===== src/rtl/cnn1d_pkg.sv =====
// Shared types for the cnn1d classifier blocks.
// Holds the argmax FSM state encoding used by cnn1d_argmax.
// No ports; imported with `import cnn1d_pkg::*`.
package cnn1d_pkg;

  // The 2-bit encoding leaves 2'b11 unused; the FSM sends it back to IDLE.
  typedef enum logic [1:0] {
    ARGMAX_IDLE = 2'd0,
    ARGMAX_SCAN = 2'd1,
    ARGMAX_OUT  = 2'd2
  } argmax_state_t;

endpackage


===== src/rtl/cnn1d_top2_update.sv =====
// Purpose: one step of a running top-2 search over signed scores.
// Latency: combinational. Backpressure: none; it is a pure function of its inputs.
// Ports: d_i/idx_i   = candidate score and its class index
//        best_i/best_idx_i/second_i = current top-2 state
//        best_o/best_idx_o/second_o = updated top-2 state
// A candidate equal to the current best never displaces it, so the lowest
// index wins a tie; the equal value still becomes second, giving margin 0.
module cnn1d_top2_update #(
  parameter int DATA_WIDTH  = 32,
  parameter int CLASS_WIDTH = 1
) (
  input  logic [DATA_WIDTH-1:0]  d_i,
  input  logic [CLASS_WIDTH-1:0] idx_i,
  input  logic [DATA_WIDTH-1:0]  best_i,
  input  logic [CLASS_WIDTH-1:0] best_idx_i,
  input  logic [DATA_WIDTH-1:0]  second_i,
  output logic [DATA_WIDTH-1:0]  best_o,
  output logic [CLASS_WIDTH-1:0] best_idx_o,
  output logic [DATA_WIDTH-1:0]  second_o
);

  always_comb begin
    best_o     = best_i;
    best_idx_o = best_idx_i;
    second_o   = second_i;
    if ($signed(d_i) > $signed(best_i)) begin
      second_o   = best_i;
      best_o     = d_i;
      best_idx_o = idx_i;
    end else if ($signed(d_i) > $signed(second_i)) begin
      second_o = d_i;
    end
  end

endmodule


===== src/rtl/cnn1d_argmax.sv =====
// Purpose: argmax classifier head. It captures one vector of NUM_CLASSES signed
//          scores and serially finds the winning class, its score and the
//          saturated top-1/top-2 margin.
// Latency: argmax_valid_out rises NUM_CLASSES-1 cycles after the accept edge.
// Backpressure: the result is held until argmax_ready_out. Only one vector is
//          in flight, so argmax_ready_in stays low from accept until the cycle
//          after the output handshake.
// Ports: clk/rst_n (sync active-low); argmax_valid_in/argmax_data_in/argmax_ready_in
//        = input vector handshake; argmax_valid_out/argmax_ready_out = result
//        handshake; argmax_class/argmax_score/argmax_margin = registered result.
// Optional: define CNN1D_ARGMAX_CONFIDENCE_EN to add parameter CONF_THRESHOLD and
//        output argmax_confident (saturated margin >= CONF_THRESHOLD).
module cnn1d_argmax
  import cnn1d_pkg::*;
#(
  parameter int DATA_WIDTH  = 32,
  parameter int FRACTION    = 24,
  parameter int NUM_CLASSES = 2,
  parameter int CLASS_WIDTH = $clog2(NUM_CLASSES)
`ifdef CNN1D_ARGMAX_CONFIDENCE_EN
  , parameter logic [DATA_WIDTH-1:0] CONF_THRESHOLD = '0
`endif
) (
  input  logic                   clk,
  input  logic                   rst_n,
  output logic                   argmax_ready_in,
  input  logic [0:NUM_CLASSES-1] argmax_valid_in,
  input  logic [DATA_WIDTH-1:0]  argmax_data_in [0:NUM_CLASSES-1],
  input  logic                   argmax_ready_out,
  output logic                   argmax_valid_out,
  output logic [CLASS_WIDTH-1:0] argmax_class,
  output logic [DATA_WIDTH-1:0]  argmax_score,
  output logic [DATA_WIDTH-1:0]  argmax_margin
`ifdef CNN1D_ARGMAX_CONFIDENCE_EN
  , output logic                 argmax_confident
`endif
);

  // The comparison is scale-independent, so FRACTION only has to be sane.
  if (NUM_CLASSES < 2 || FRACTION < 0 || FRACTION >= DATA_WIDTH) begin : g_bad_params
    $error("cnn1d_argmax: NUM_CLASSES must be >= 2 and FRACTION within DATA_WIDTH");
  end

  localparam logic [CLASS_WIDTH-1:0] LAST_IDX = CLASS_WIDTH'(NUM_CLASSES - 1);
  localparam logic [DATA_WIDTH-1:0]  MOST_NEG = {1'b1, {(DATA_WIDTH-1){1'b0}}};
  localparam logic [DATA_WIDTH-1:0]  MOST_POS = {1'b0, {(DATA_WIDTH-1){1'b1}}};

  argmax_state_t          state_q, state_d;
  logic [DATA_WIDTH-1:0]  data_q [0:NUM_CLASSES-1];
  logic [CLASS_WIDTH-1:0] idx_q, idx_d;
  logic [DATA_WIDTH-1:0]  best_q, best_d;
  logic [CLASS_WIDTH-1:0] best_idx_q, best_idx_d;
  logic [DATA_WIDTH-1:0]  second_q, second_d;
  logic [CLASS_WIDTH-1:0] class_q, class_d;
  logic [DATA_WIDTH-1:0]  score_q, score_d;
  logic [DATA_WIDTH-1:0]  margin_q, margin_d;
`ifdef CNN1D_ARGMAX_CONFIDENCE_EN
  logic                   conf_q, conf_d;
`endif

  logic                   accept;
  logic [DATA_WIDTH-1:0]  upd_best;
  logic [CLASS_WIDTH-1:0] upd_best_idx;
  logic [DATA_WIDTH-1:0]  upd_second;
  logic [DATA_WIDTH:0]    diff;
  logic [DATA_WIDTH-1:0]  sat_margin;

  assign argmax_ready_in  = (state_q == ARGMAX_IDLE) && rst_n;
  // A partially valid vector is simply not accepted; the producer keeps presenting.
  assign accept           = argmax_ready_in && (&argmax_valid_in);
  assign argmax_valid_out = (state_q == ARGMAX_OUT);
  assign argmax_class     = class_q;
  assign argmax_score     = score_q;
  assign argmax_margin    = margin_q;
`ifdef CNN1D_ARGMAX_CONFIDENCE_EN
  assign argmax_confident = conf_q;
`endif

  cnn1d_top2_update #(
    .DATA_WIDTH (DATA_WIDTH),
    .CLASS_WIDTH(CLASS_WIDTH)
  ) u_top2_update (
    .d_i       (data_q[idx_q]),
    .idx_i     (idx_q),
    .best_i    (best_q),
    .best_idx_i(best_idx_q),
    .second_i  (second_q),
    .best_o    (upd_best),
    .best_idx_o(upd_best_idx),
    .second_o  (upd_second)
  );

  // best >= second always holds, so the sign-extended difference is
  // non-negative; anything past the largest positive score clamps to it.
  assign diff       = {upd_best[DATA_WIDTH-1], upd_best} - {upd_second[DATA_WIDTH-1], upd_second};
  assign sat_margin = (diff[DATA_WIDTH] | diff[DATA_WIDTH-1]) ? MOST_POS : diff[DATA_WIDTH-1:0];

  always_comb begin
    state_d    = state_q;
    idx_d      = idx_q;
    best_d     = best_q;
    best_idx_d = best_idx_q;
    second_d   = second_q;
    class_d    = class_q;
    score_d    = score_q;
    margin_d   = margin_q;
`ifdef CNN1D_ARGMAX_CONFIDENCE_EN
    conf_d     = conf_q;
`endif
    case (state_q)
      ARGMAX_IDLE: begin
        if (accept) begin
          best_d     = argmax_data_in[0];
          best_idx_d = '0;
          second_d   = MOST_NEG;
          idx_d      = CLASS_WIDTH'(1);
          state_d    = ARGMAX_SCAN;
        end
      end
      ARGMAX_SCAN: begin
        best_d     = upd_best;
        best_idx_d = upd_best_idx;
        second_d   = upd_second;
        if (idx_q == LAST_IDX) begin
          class_d  = upd_best_idx;
          score_d  = upd_best;
          margin_d = sat_margin;
`ifdef CNN1D_ARGMAX_CONFIDENCE_EN
          conf_d   = (sat_margin >= CONF_THRESHOLD);
`endif
          state_d  = ARGMAX_OUT;
        end else begin
          idx_d = idx_q + CLASS_WIDTH'(1);
        end
      end
      ARGMAX_OUT: begin
        if (argmax_ready_out) begin
          state_d = ARGMAX_IDLE;
        end
      end
      default: state_d = ARGMAX_IDLE;
    endcase
  end

  always_ff @(posedge clk) begin
    if (!rst_n) begin
      state_q    <= ARGMAX_IDLE;
      idx_q      <= '0;
      best_q     <= '0;
      best_idx_q <= '0;
      second_q   <= '0;
      class_q    <= '0;
      score_q    <= '0;
      margin_q   <= '0;
`ifdef CNN1D_ARGMAX_CONFIDENCE_EN
      conf_q     <= 1'b0;
`endif
    end else begin
      state_q    <= state_d;
      idx_q      <= idx_d;
      best_q     <= best_d;
      best_idx_q <= best_idx_d;
      second_q   <= second_d;
      class_q    <= class_d;
      score_q    <= score_d;
      margin_q   <= margin_d;
`ifdef CNN1D_ARGMAX_CONFIDENCE_EN
      conf_q     <= conf_d;
`endif
    end
  end

  // The score store is only read in SCAN after a capture, so it needs no reset.
  always_ff @(posedge clk) begin
    if (accept) begin
      for (int i = 0; i < NUM_CLASSES; i++) begin
        data_q[i] <= argmax_data_in[i];
      end
    end
  end

endmodule

===== config.mk =====
export PLATFORM = asap7
export DESIGN_NAME = cnn1d_argmax
export DESIGN_NICKNAME = d
export VERILOG_FILES = /design/src/rtl/cnn1d_pkg.sv /design/src/rtl/cnn1d_top2_update.sv /design/src/rtl/cnn1d_argmax.sv
export SDC_FILE = /design/constraint.sdc
export NUM_CORES = 1
export LEC_CHECK = 0
export BUFFER_PORTS_ARGS = -buffer_cell BUFx2_ASAP7_75t_R
export CORE_UTILIZATION = 50
export CORNER = BC
export DETAILED_ROUTE_END_ITERATION = 6
export PLACE_DENSITY_LB_ADDON = 0.3
export REMOVE_ABC_BUFFERS = 1
export SLEW_MARGIN = 20
export SYNTH_ARGS = -nofsm -noshare
export SYNTH_HDL_FRONTEND = slang
export SYNTH_SLANG_ARGS = --single-unit

===== constraint.sdc =====
# times in ps, capacitances in fF
create_clock -name clk -period 570 [get_ports clk]
set_clock_uncertainty 5 [all_clocks]
set_input_delay 28.5 -clock clk [delete_from_list [all_inputs] [get_ports clk]]
set_output_delay 28.5 -clock clk [all_outputs]
set_load 10 [all_outputs]

==> qor.csv, run 1 <==
metric,value,unit
outcome,finished with violations,
violations in the final reports,negative setup slack,
pwr dens,12400,nW/um^2
TritonCTS clock tree,done,
net switching component of the power,1.27,mW
startpoint kind of the worst setup timing path,flip-flop,
Final Setup Violations,31,
Pleak,196,nW
worst IR drop on VDD,4.57,mV
clock slew at reported path FFs,18,ps
transition time of the tightest slew-check pin,234,ps
share of the synthesized area in the top cell type,27.6,%
"Data required, critical path",627,ps
Synth async-reset ratio,0,%
vias per cell,7.36,
cells on worst reg2reg path,26,
number of placed cells counting well taps,2259,
Total Power Consumption,3.44,mW
Netlist Area Pre-Place,208,um^2
all-layer global routing usage,14.0,%
part of the power in combinational logic,67.3,%
count of input and output buffers,134,
slowest library cell on the worst path,DFFHQNx2_ASAP7_75t_R,
wire length after detailed routing,5800,um
cell internal pwr,2.17,mW
row count,75,
register bit total from synthesis,197,
crit-path max cell delay,57,ps
main flop type after synthesis,DFFHQNx1_ASAP7_75t_R,
Area Growth Syn to Fin,33.2,%
unrepaired setup endpoints after global routing,true,
instance count along the most critical hold path,5,
Yosys cell types,47,
headroom to the max-slew limit,26.8,%
routed vias,18806,
part of the Yosys area used for sequential elements,27.6,%
Critical Path Fanout Max,8,
Bufs on Longest Clock Path,2,
fin. max-slew vios,0,
gpl congestion,0.641,
Final Instance Count excl. Fillers,2554,
pin count of the biggest net entering global routing,79,
Worst-Skew Late Latency,71,ps
class of the tightest hold or removal check,input port to flip-flop,
nature of the critical path endpoint,flip-flop,
highest clock rate,1520,MHz
Die Height,22.4,um
via count of the first global-routing pass,17525,
drt initial violations,320,
signal arrival time at the worst endpoint,714,ps
area of the multi-input gates,138,um^2
Layout Cell Area excl Fill,278,um^2
final critical path time including I/O delays and setup,657,ps
total clock buffers created by CTS,17,
sequential standard cell area,57.5,um^2
post-placement cell area,250,um^2
"count leader, synth",AO21x1_ASAP7_75t_R,
proportion of power drawn by the clock network,14.1,%
HPWL Detailed,4170,um
most common library cells after synthesis,"AO21x1_ASAP7_75t_R (216), DFFHQNx1_ASAP7_75t_R (197), AND2x2_ASAP7_75t_R (156)",
cell type with the highest occurrence count on the critical path,BUFx6f_ASAP7_75t_R,
average wire per standard cell,2.27,um
Min Hold Slack,2.81,ps
syn_area_per_cell,0.124,um^2
dominant cells by area after synthesis,"DFFHQNx1_ASAP7_75t_R (28%), AO21x1_ASAP7_75t_R (9.1%), AND2x2_ASAP7_75t_R (6.5%)",
clk sinks,197,
Syn Inst Count,1688,
ratio of cells with drive above 1 in the final layout,58.4,%
Diodes inserted,0,
clock tree root driver cell,BUFx4_ASAP7_75t_R,
final global-route overflow total,0,
"area leader, netlist",DFFHQNx1_ASAP7_75t_R,
first-pass GRT wire length,9000,um
Sw Share,36.9,%
worst slack at placement,-87.9,ps
share of the core filled with cells in the final layout,67.4,%
starting density of the core,50.6,%
sequential share of power,18.6,%
Setup Total Neg Slack,-2188,ps
Final Hold Violating Endpoints,0,
CTS HTree Levels,4,
Die X-Extent,22.4,um
DRT Pass-1 Iters,4,
count of fill cells added during filler insertion,2118,
IO Pins,136,
DRC violations left,0,
Max Cap Viol,0,
core area,412,um^2
Antenna Nets Post-Route,0,
kind of critical path,flip-flop to flip-flop,
Final Worst Setup Slack,-87.0,ps
share of the clock period used by the worst path,115,%
net count of the finished layout,2462,
yosys warns,1,
Die Outline Area,503,um^2
## worst paths after layout
check | start | endpoint | slack [ps]
worst max-delay path | flip-flop | argmax_margin[26] | -87
worst min-delay path | argmax_data_in[51] | best_q[19] | 3
worst max register to register | flip-flop | argmax_margin[26] | -87
worst min register to register | argmax_margin[25] | argmax_margin[25] | 42
## repair_timing
item	CTS	global route
setup endpoints to repair	31	31
gates resized for setup	32	0
endpoints found under the hold margin	91	8
setup buffers	22	1
pin swaps	29	3
cloned	6	0
hold buffers	226	8
## power groups by stage
stage / clock, mW / combinational [mW] / sequential [mW]
2_1_floorplan: 0 / 1.51 / 0.666
3_5_place_dp: 0 / 2.18 / 0.656
5_1_grt: 0.502 / 2.38 / 0.643
6_report: 0.484 / 2.32 / 0.641
4_1_cts: 0.486 / 2.29 / 0.641
3_3_place_gp: 0 / 2.17 / 0.656
## state kept, by name (all words and copies together), names as in the netlist, named ones only
register	cells
data_q	64
argmax_score	32
best_q	32
second_q	32
argmax_margin	31
state_q	2
argmax_class	1
best_idx_q	1
idx_q	1
## cell usage in the layout (no fill, tap or decap), types with 15 or more instances in the layout
master                Yosys  final
NOR2x1_ASAP7_75t_R       86     86
AOI21x1_ASAP7_75t_R      25     25
MAJx2_ASAP7_75t_R        35     35
OA21x2_ASAP7_75t_R      101    101
OR2x2_ASAP7_75t_R        28     28
OAI22x1_ASAP7_75t_R      25     25
AND4x1_ASAP7_75t_R       19     19
OR3x1_ASAP7_75t_R        50     47
AND3x1_ASAP7_75t_R       41     39
NAND2x1_ASAP7_75t_R     106    105
XNOR2x2_ASAP7_75t_R      49     49
AND2x2_ASAP7_75t_R      156    155
XOR2x2_ASAP7_75t_R       35     35
INVx1_ASAP7_75t_R       131    131
AO21x1_ASAP7_75t_R      216    213
OA211x2_ASAP7_75t_R      99     99
AO31x2_ASAP7_75t_R       28     28
BUFx10_ASAP7_75t_R        0     16
OA22x2_ASAP7_75t_R       15     15
BUFx3_ASAP7_75t_R        14    388
BUFx2_ASAP7_75t_R        95    372
OAI21x1_ASAP7_75t_R      24     24
DFFHQNx1_ASAP7_75t_R    197    196
BUFx6f_ASAP7_75t_R        1     28
## area by class of cell
type                            instances  share of cell area [%]
Inverter                              132                    2.09
Tap cell                              150                    1.57
Clock inverter                          5                   0.257
Timing Repair Buffer                  793                    23.7
Sequential cell                       197                    20.7
Multi-Input combinational cell       1249                    49.6
Tie cell                                1                  0.0157
Clock buffer                           27                    1.99
## kinds of logic (layout without fill, tap and decap cells)
family | Yosys count | after routing | share of synthesized area [%]
AOI/OAI and AO/OA | 594 | 595 | 33.1
and+or+nand+nor | 521 | 523 | 22.8
buffers and inverters | 244 | 957 | 6.87
DFF | 197 | 197 | 27.6
xor gates and xnor gates | 94 | 94 | 7.30
adders and majority gates | 37 | 37 | 2.40
other | 1 | 1 | 0.0210
## per-layer routing
layer / routed length, um / GRT usage [%] / up-vias / share of wire [%]
M2: 2040 / 30.4 / 10109 / 35
M6: 0 / 0 / 0 / 0
M1: - / - / 7292 / -
M3: 2960 / 30.3 / 1245 / 51
M7: 0 / 0 / - / 0
M4: 638 / 3.41 / 160 / 11
M5: 165 / 3.45 / 0 / 2.8
## critical path: cells and delay by family, from the launching register on
family	cells	cell delay [ps]
compound gates	8	181
flops	1	57
buf+inv	5	85
fa+ha+maj	1	39
xor+xnor	2	35
simple gates	10	239
No activity file was read; power rests on OpenSTA's default activity.
==> inputs of run 2 (changes only) <==
--- a/config.mk
+++ b/config.mk
@@ -11,6 +11,7 @@
 export DETAILED_ROUTE_END_ITERATION = 6
 export PLACE_DENSITY_LB_ADDON = 0.3
 export REMOVE_ABC_BUFFERS = 1
+export SKIP_CTS_REPAIR_TIMING = 1
 export SLEW_MARGIN = 20
 export SYNTH_ARGS = -nofsm -noshare
 export SYNTH_HDL_FRONTEND = slang
==> run 2 against run 1 <==
The flow still finishes with violations (negative setup slack). Design area grew 0.29%. First-iteration DRC count grew 5.6%. Global-route usage shrank 0.97 points. Via count shrank 0.18%. Critical path depth grew 3. Sequential power is essentially flat. Flip-flop and latch count is the same. Sequential share of layout area shrank 0.061 points. Critical path type unchanged. Critical endpoint unchanged.
==> qor.csv, run 2 (synthesis results as in run 1) <==
metric,value,unit
transition time of the tightest slew-check pin,249,ps
core area,412,um^2
routed vias,18773,
"Most flops, register",data_q,
"top library cells by usage in the layout, fill and taps aside","BUFx3_ASAP7_75t_R (395), BUFx2_ASAP7_75t_R (363), AO21x1_ASAP7_75t_R (214)",
worst IR drop on VDD,4.57,mV
crit-path max cell delay,48,ps
first-pass GRT wire length,8340,um
clk sinks,197,
count of input and output buffers,134,
final critical path time including I/O delays and setup,664,ps
vias per cell,7.35,
proportion of power drawn by the clock network,14.1,%
DRT Pass-1 Iters,4,
cell internal pwr,2.17,mW
ratio of cells with drive above 1 in the final layout,58.6,%
drt initial violations,338,
Antenna Nets Post-Route,0,
Bufs on Longest Clock Path,2,
violations in the final reports,negative setup slack,
Die X-Extent,22.4,um
pin count of the biggest net entering global routing,79,
sum of routed wire segments on M2,2040,um
Worst-Skew Late Latency,70,ps
post-placement cell area,250,um^2
startpoint kind of the worst setup timing path,flip-flop,
Diodes inserted,0,
sequential share of power,18.7,%
part of the power in combinational logic,67.3,%
Final Worst Setup Slack,-94.0,ps
clock slew at reported path FFs,17,ps
Max Cap Viol,0,
TritonCTS clock tree,done,
Min Hold Slack,3.78,ps
"Data required, critical path",627,ps
row count,75,
nature of the critical path endpoint,flip-flop,
Final Setup Violations,31,
net count of the finished layout,2462,
slowest library cell on the worst path,DFFHQNx2_ASAP7_75t_R,
final global-route overflow total,0,
Die Height,22.4,um
all-layer global routing usage,13.0,%
cells on worst reg2reg path,29,
gpl congestion,0.641,
highest clock rate,1510,MHz
outcome,finished with violations,
class of the tightest hold or removal check,input port to flip-flop,
via count of the first global-routing pass,15979,
most common library cell in the layout ignoring fill and taps,BUFx3_ASAP7_75t_R,
starting density of the core,50.6,%
HPWL Detailed,4170,um
wire length after detailed routing,5790,um
total clock buffers created by CTS,17,
Critical Path Fanout Max,8,
Layout Cell Area excl Fill,279,um^2
kind of critical path,flip-flop to flip-flop,
fin. max-slew vios,0,
clock tree root driver cell,BUFx4_ASAP7_75t_R,
CTS HTree Levels,4,
M4 routed wirelength,654,um
pwr dens,12300,nW/um^2
Pleak,198,nW
DRC violations left,0,
signal arrival time at the worst endpoint,721,ps
share of the clock period used by the worst path,116,%
Final Hold Violating Endpoints,0,
average wire per standard cell,2.27,um
instance count along the most critical hold path,5,
Die Outline Area,503,um^2
net switching component of the power,1.27,mW
Sw Share,36.9,%
Routed M3 length,2920,um
unrepaired setup endpoints after global routing,true,
headroom to the max-slew limit,22.1,%
IO Pins,136,
cell type with the highest occurrence count on the critical path,BUFx6f_ASAP7_75t_R,
Area Growth Syn to Fin,33.6,%
number of flip-flops under the largest register name,64,
[run 2: cell types whose count changed in the layout (fill, tap and decap cells not counted), moves of 2 or more]
cell	before	now
AND2x2_ASAP7_75t_R	155	153
AND5x1_ASAP7_75t_R	4	2
AND5x2_ASAP7_75t_R	1	3
BUFx2_ASAP7_75t_R	372	363
BUFx3_ASAP7_75t_R	388	395
BUFx4f_ASAP7_75t_R	9	7
BUFx6f_ASAP7_75t_R	28	33
NAND2x2_ASAP7_75t_R	3	5
[run 2: area by class of cell]
cell class | instances | area, um^2
tie | 1 | 0.0437
inverter | 132 | 5.82
fill | 2091 | 134
multi-input combinational | 1249 | 138
timing repair buffer | 793 | 66.3
sequential | 197 | 57.5
clock buffer | 27 | 5.53
clock inverter | 5 | 0.714
tap | 150 | 4.37
[run 2: path summary, 6_finish.rpt]
| check | from | endpoint | slack [ps] |
|---|---|---|---|
| hold / removal | argmax_data_in[51] | best_q[19] | 4 |
| setup reg to reg | flip-flop | argmax_margin[26] | -94 |
| setup / recovery | flip-flop | argmax_margin[26] | -94 |
| hold reg to reg | argmax_margin[0] | argmax_margin[0] | 41 |
[run 2: through the flow]
stage                     setup slack, ps  instances  setup TNS (ps)  utilization [%]  total power [mW]
final                               -94.0       2554           -2282             67.6              3.43
after global routing                 -106       2554           -2684             67.6              3.52
after CTS                           -92.9       2291           -2099             62.3              3.31
after detailed placement            -87.9       2259           -2124             60.7              2.84
after global placement              -84.2       2259           -2014             60.7              2.82
after floorplan                      -340       1576          -15480                -              2.17
[run 2: power groups by stage]
stage	registers (mW)	logic [mW]	clock network [mW]
2_1_floorplan	0.666	1.51	0
3_3_place_gp	0.656	2.17	0
3_5_place_dp	0.656	2.18	0
4_1_cts	0.640	2.19	0.486
5_1_grt	0.643	2.38	0.502
6_report	0.641	2.31	0.483
[run 2: routing by layer]
| metal | global-route usage (%) | up-vias | share of wire (%) |
|---|---|---|---|
| M7 | 0 | - | 0 |
| M6 | 0 | 0 | 0 |
| M5 | 3.17 | 0 | 2.9 |
| M4 | 3.52 | 170 | 11 |
| M3 | 27.4 | 1271 | 50 |
| M2 | 29.1 | 10041 | 35 |
| M1 | - | 7291 | - |
[run 2: worst max-delay path, delay by kind of cell, from the launching register on]
kind	cells	cell delay, ps
xor+xnor	1	26
buf+inv	9	145
compound gates	11	229
fa+ha+maj	1	39
flops	1	48
simple gates	7	153
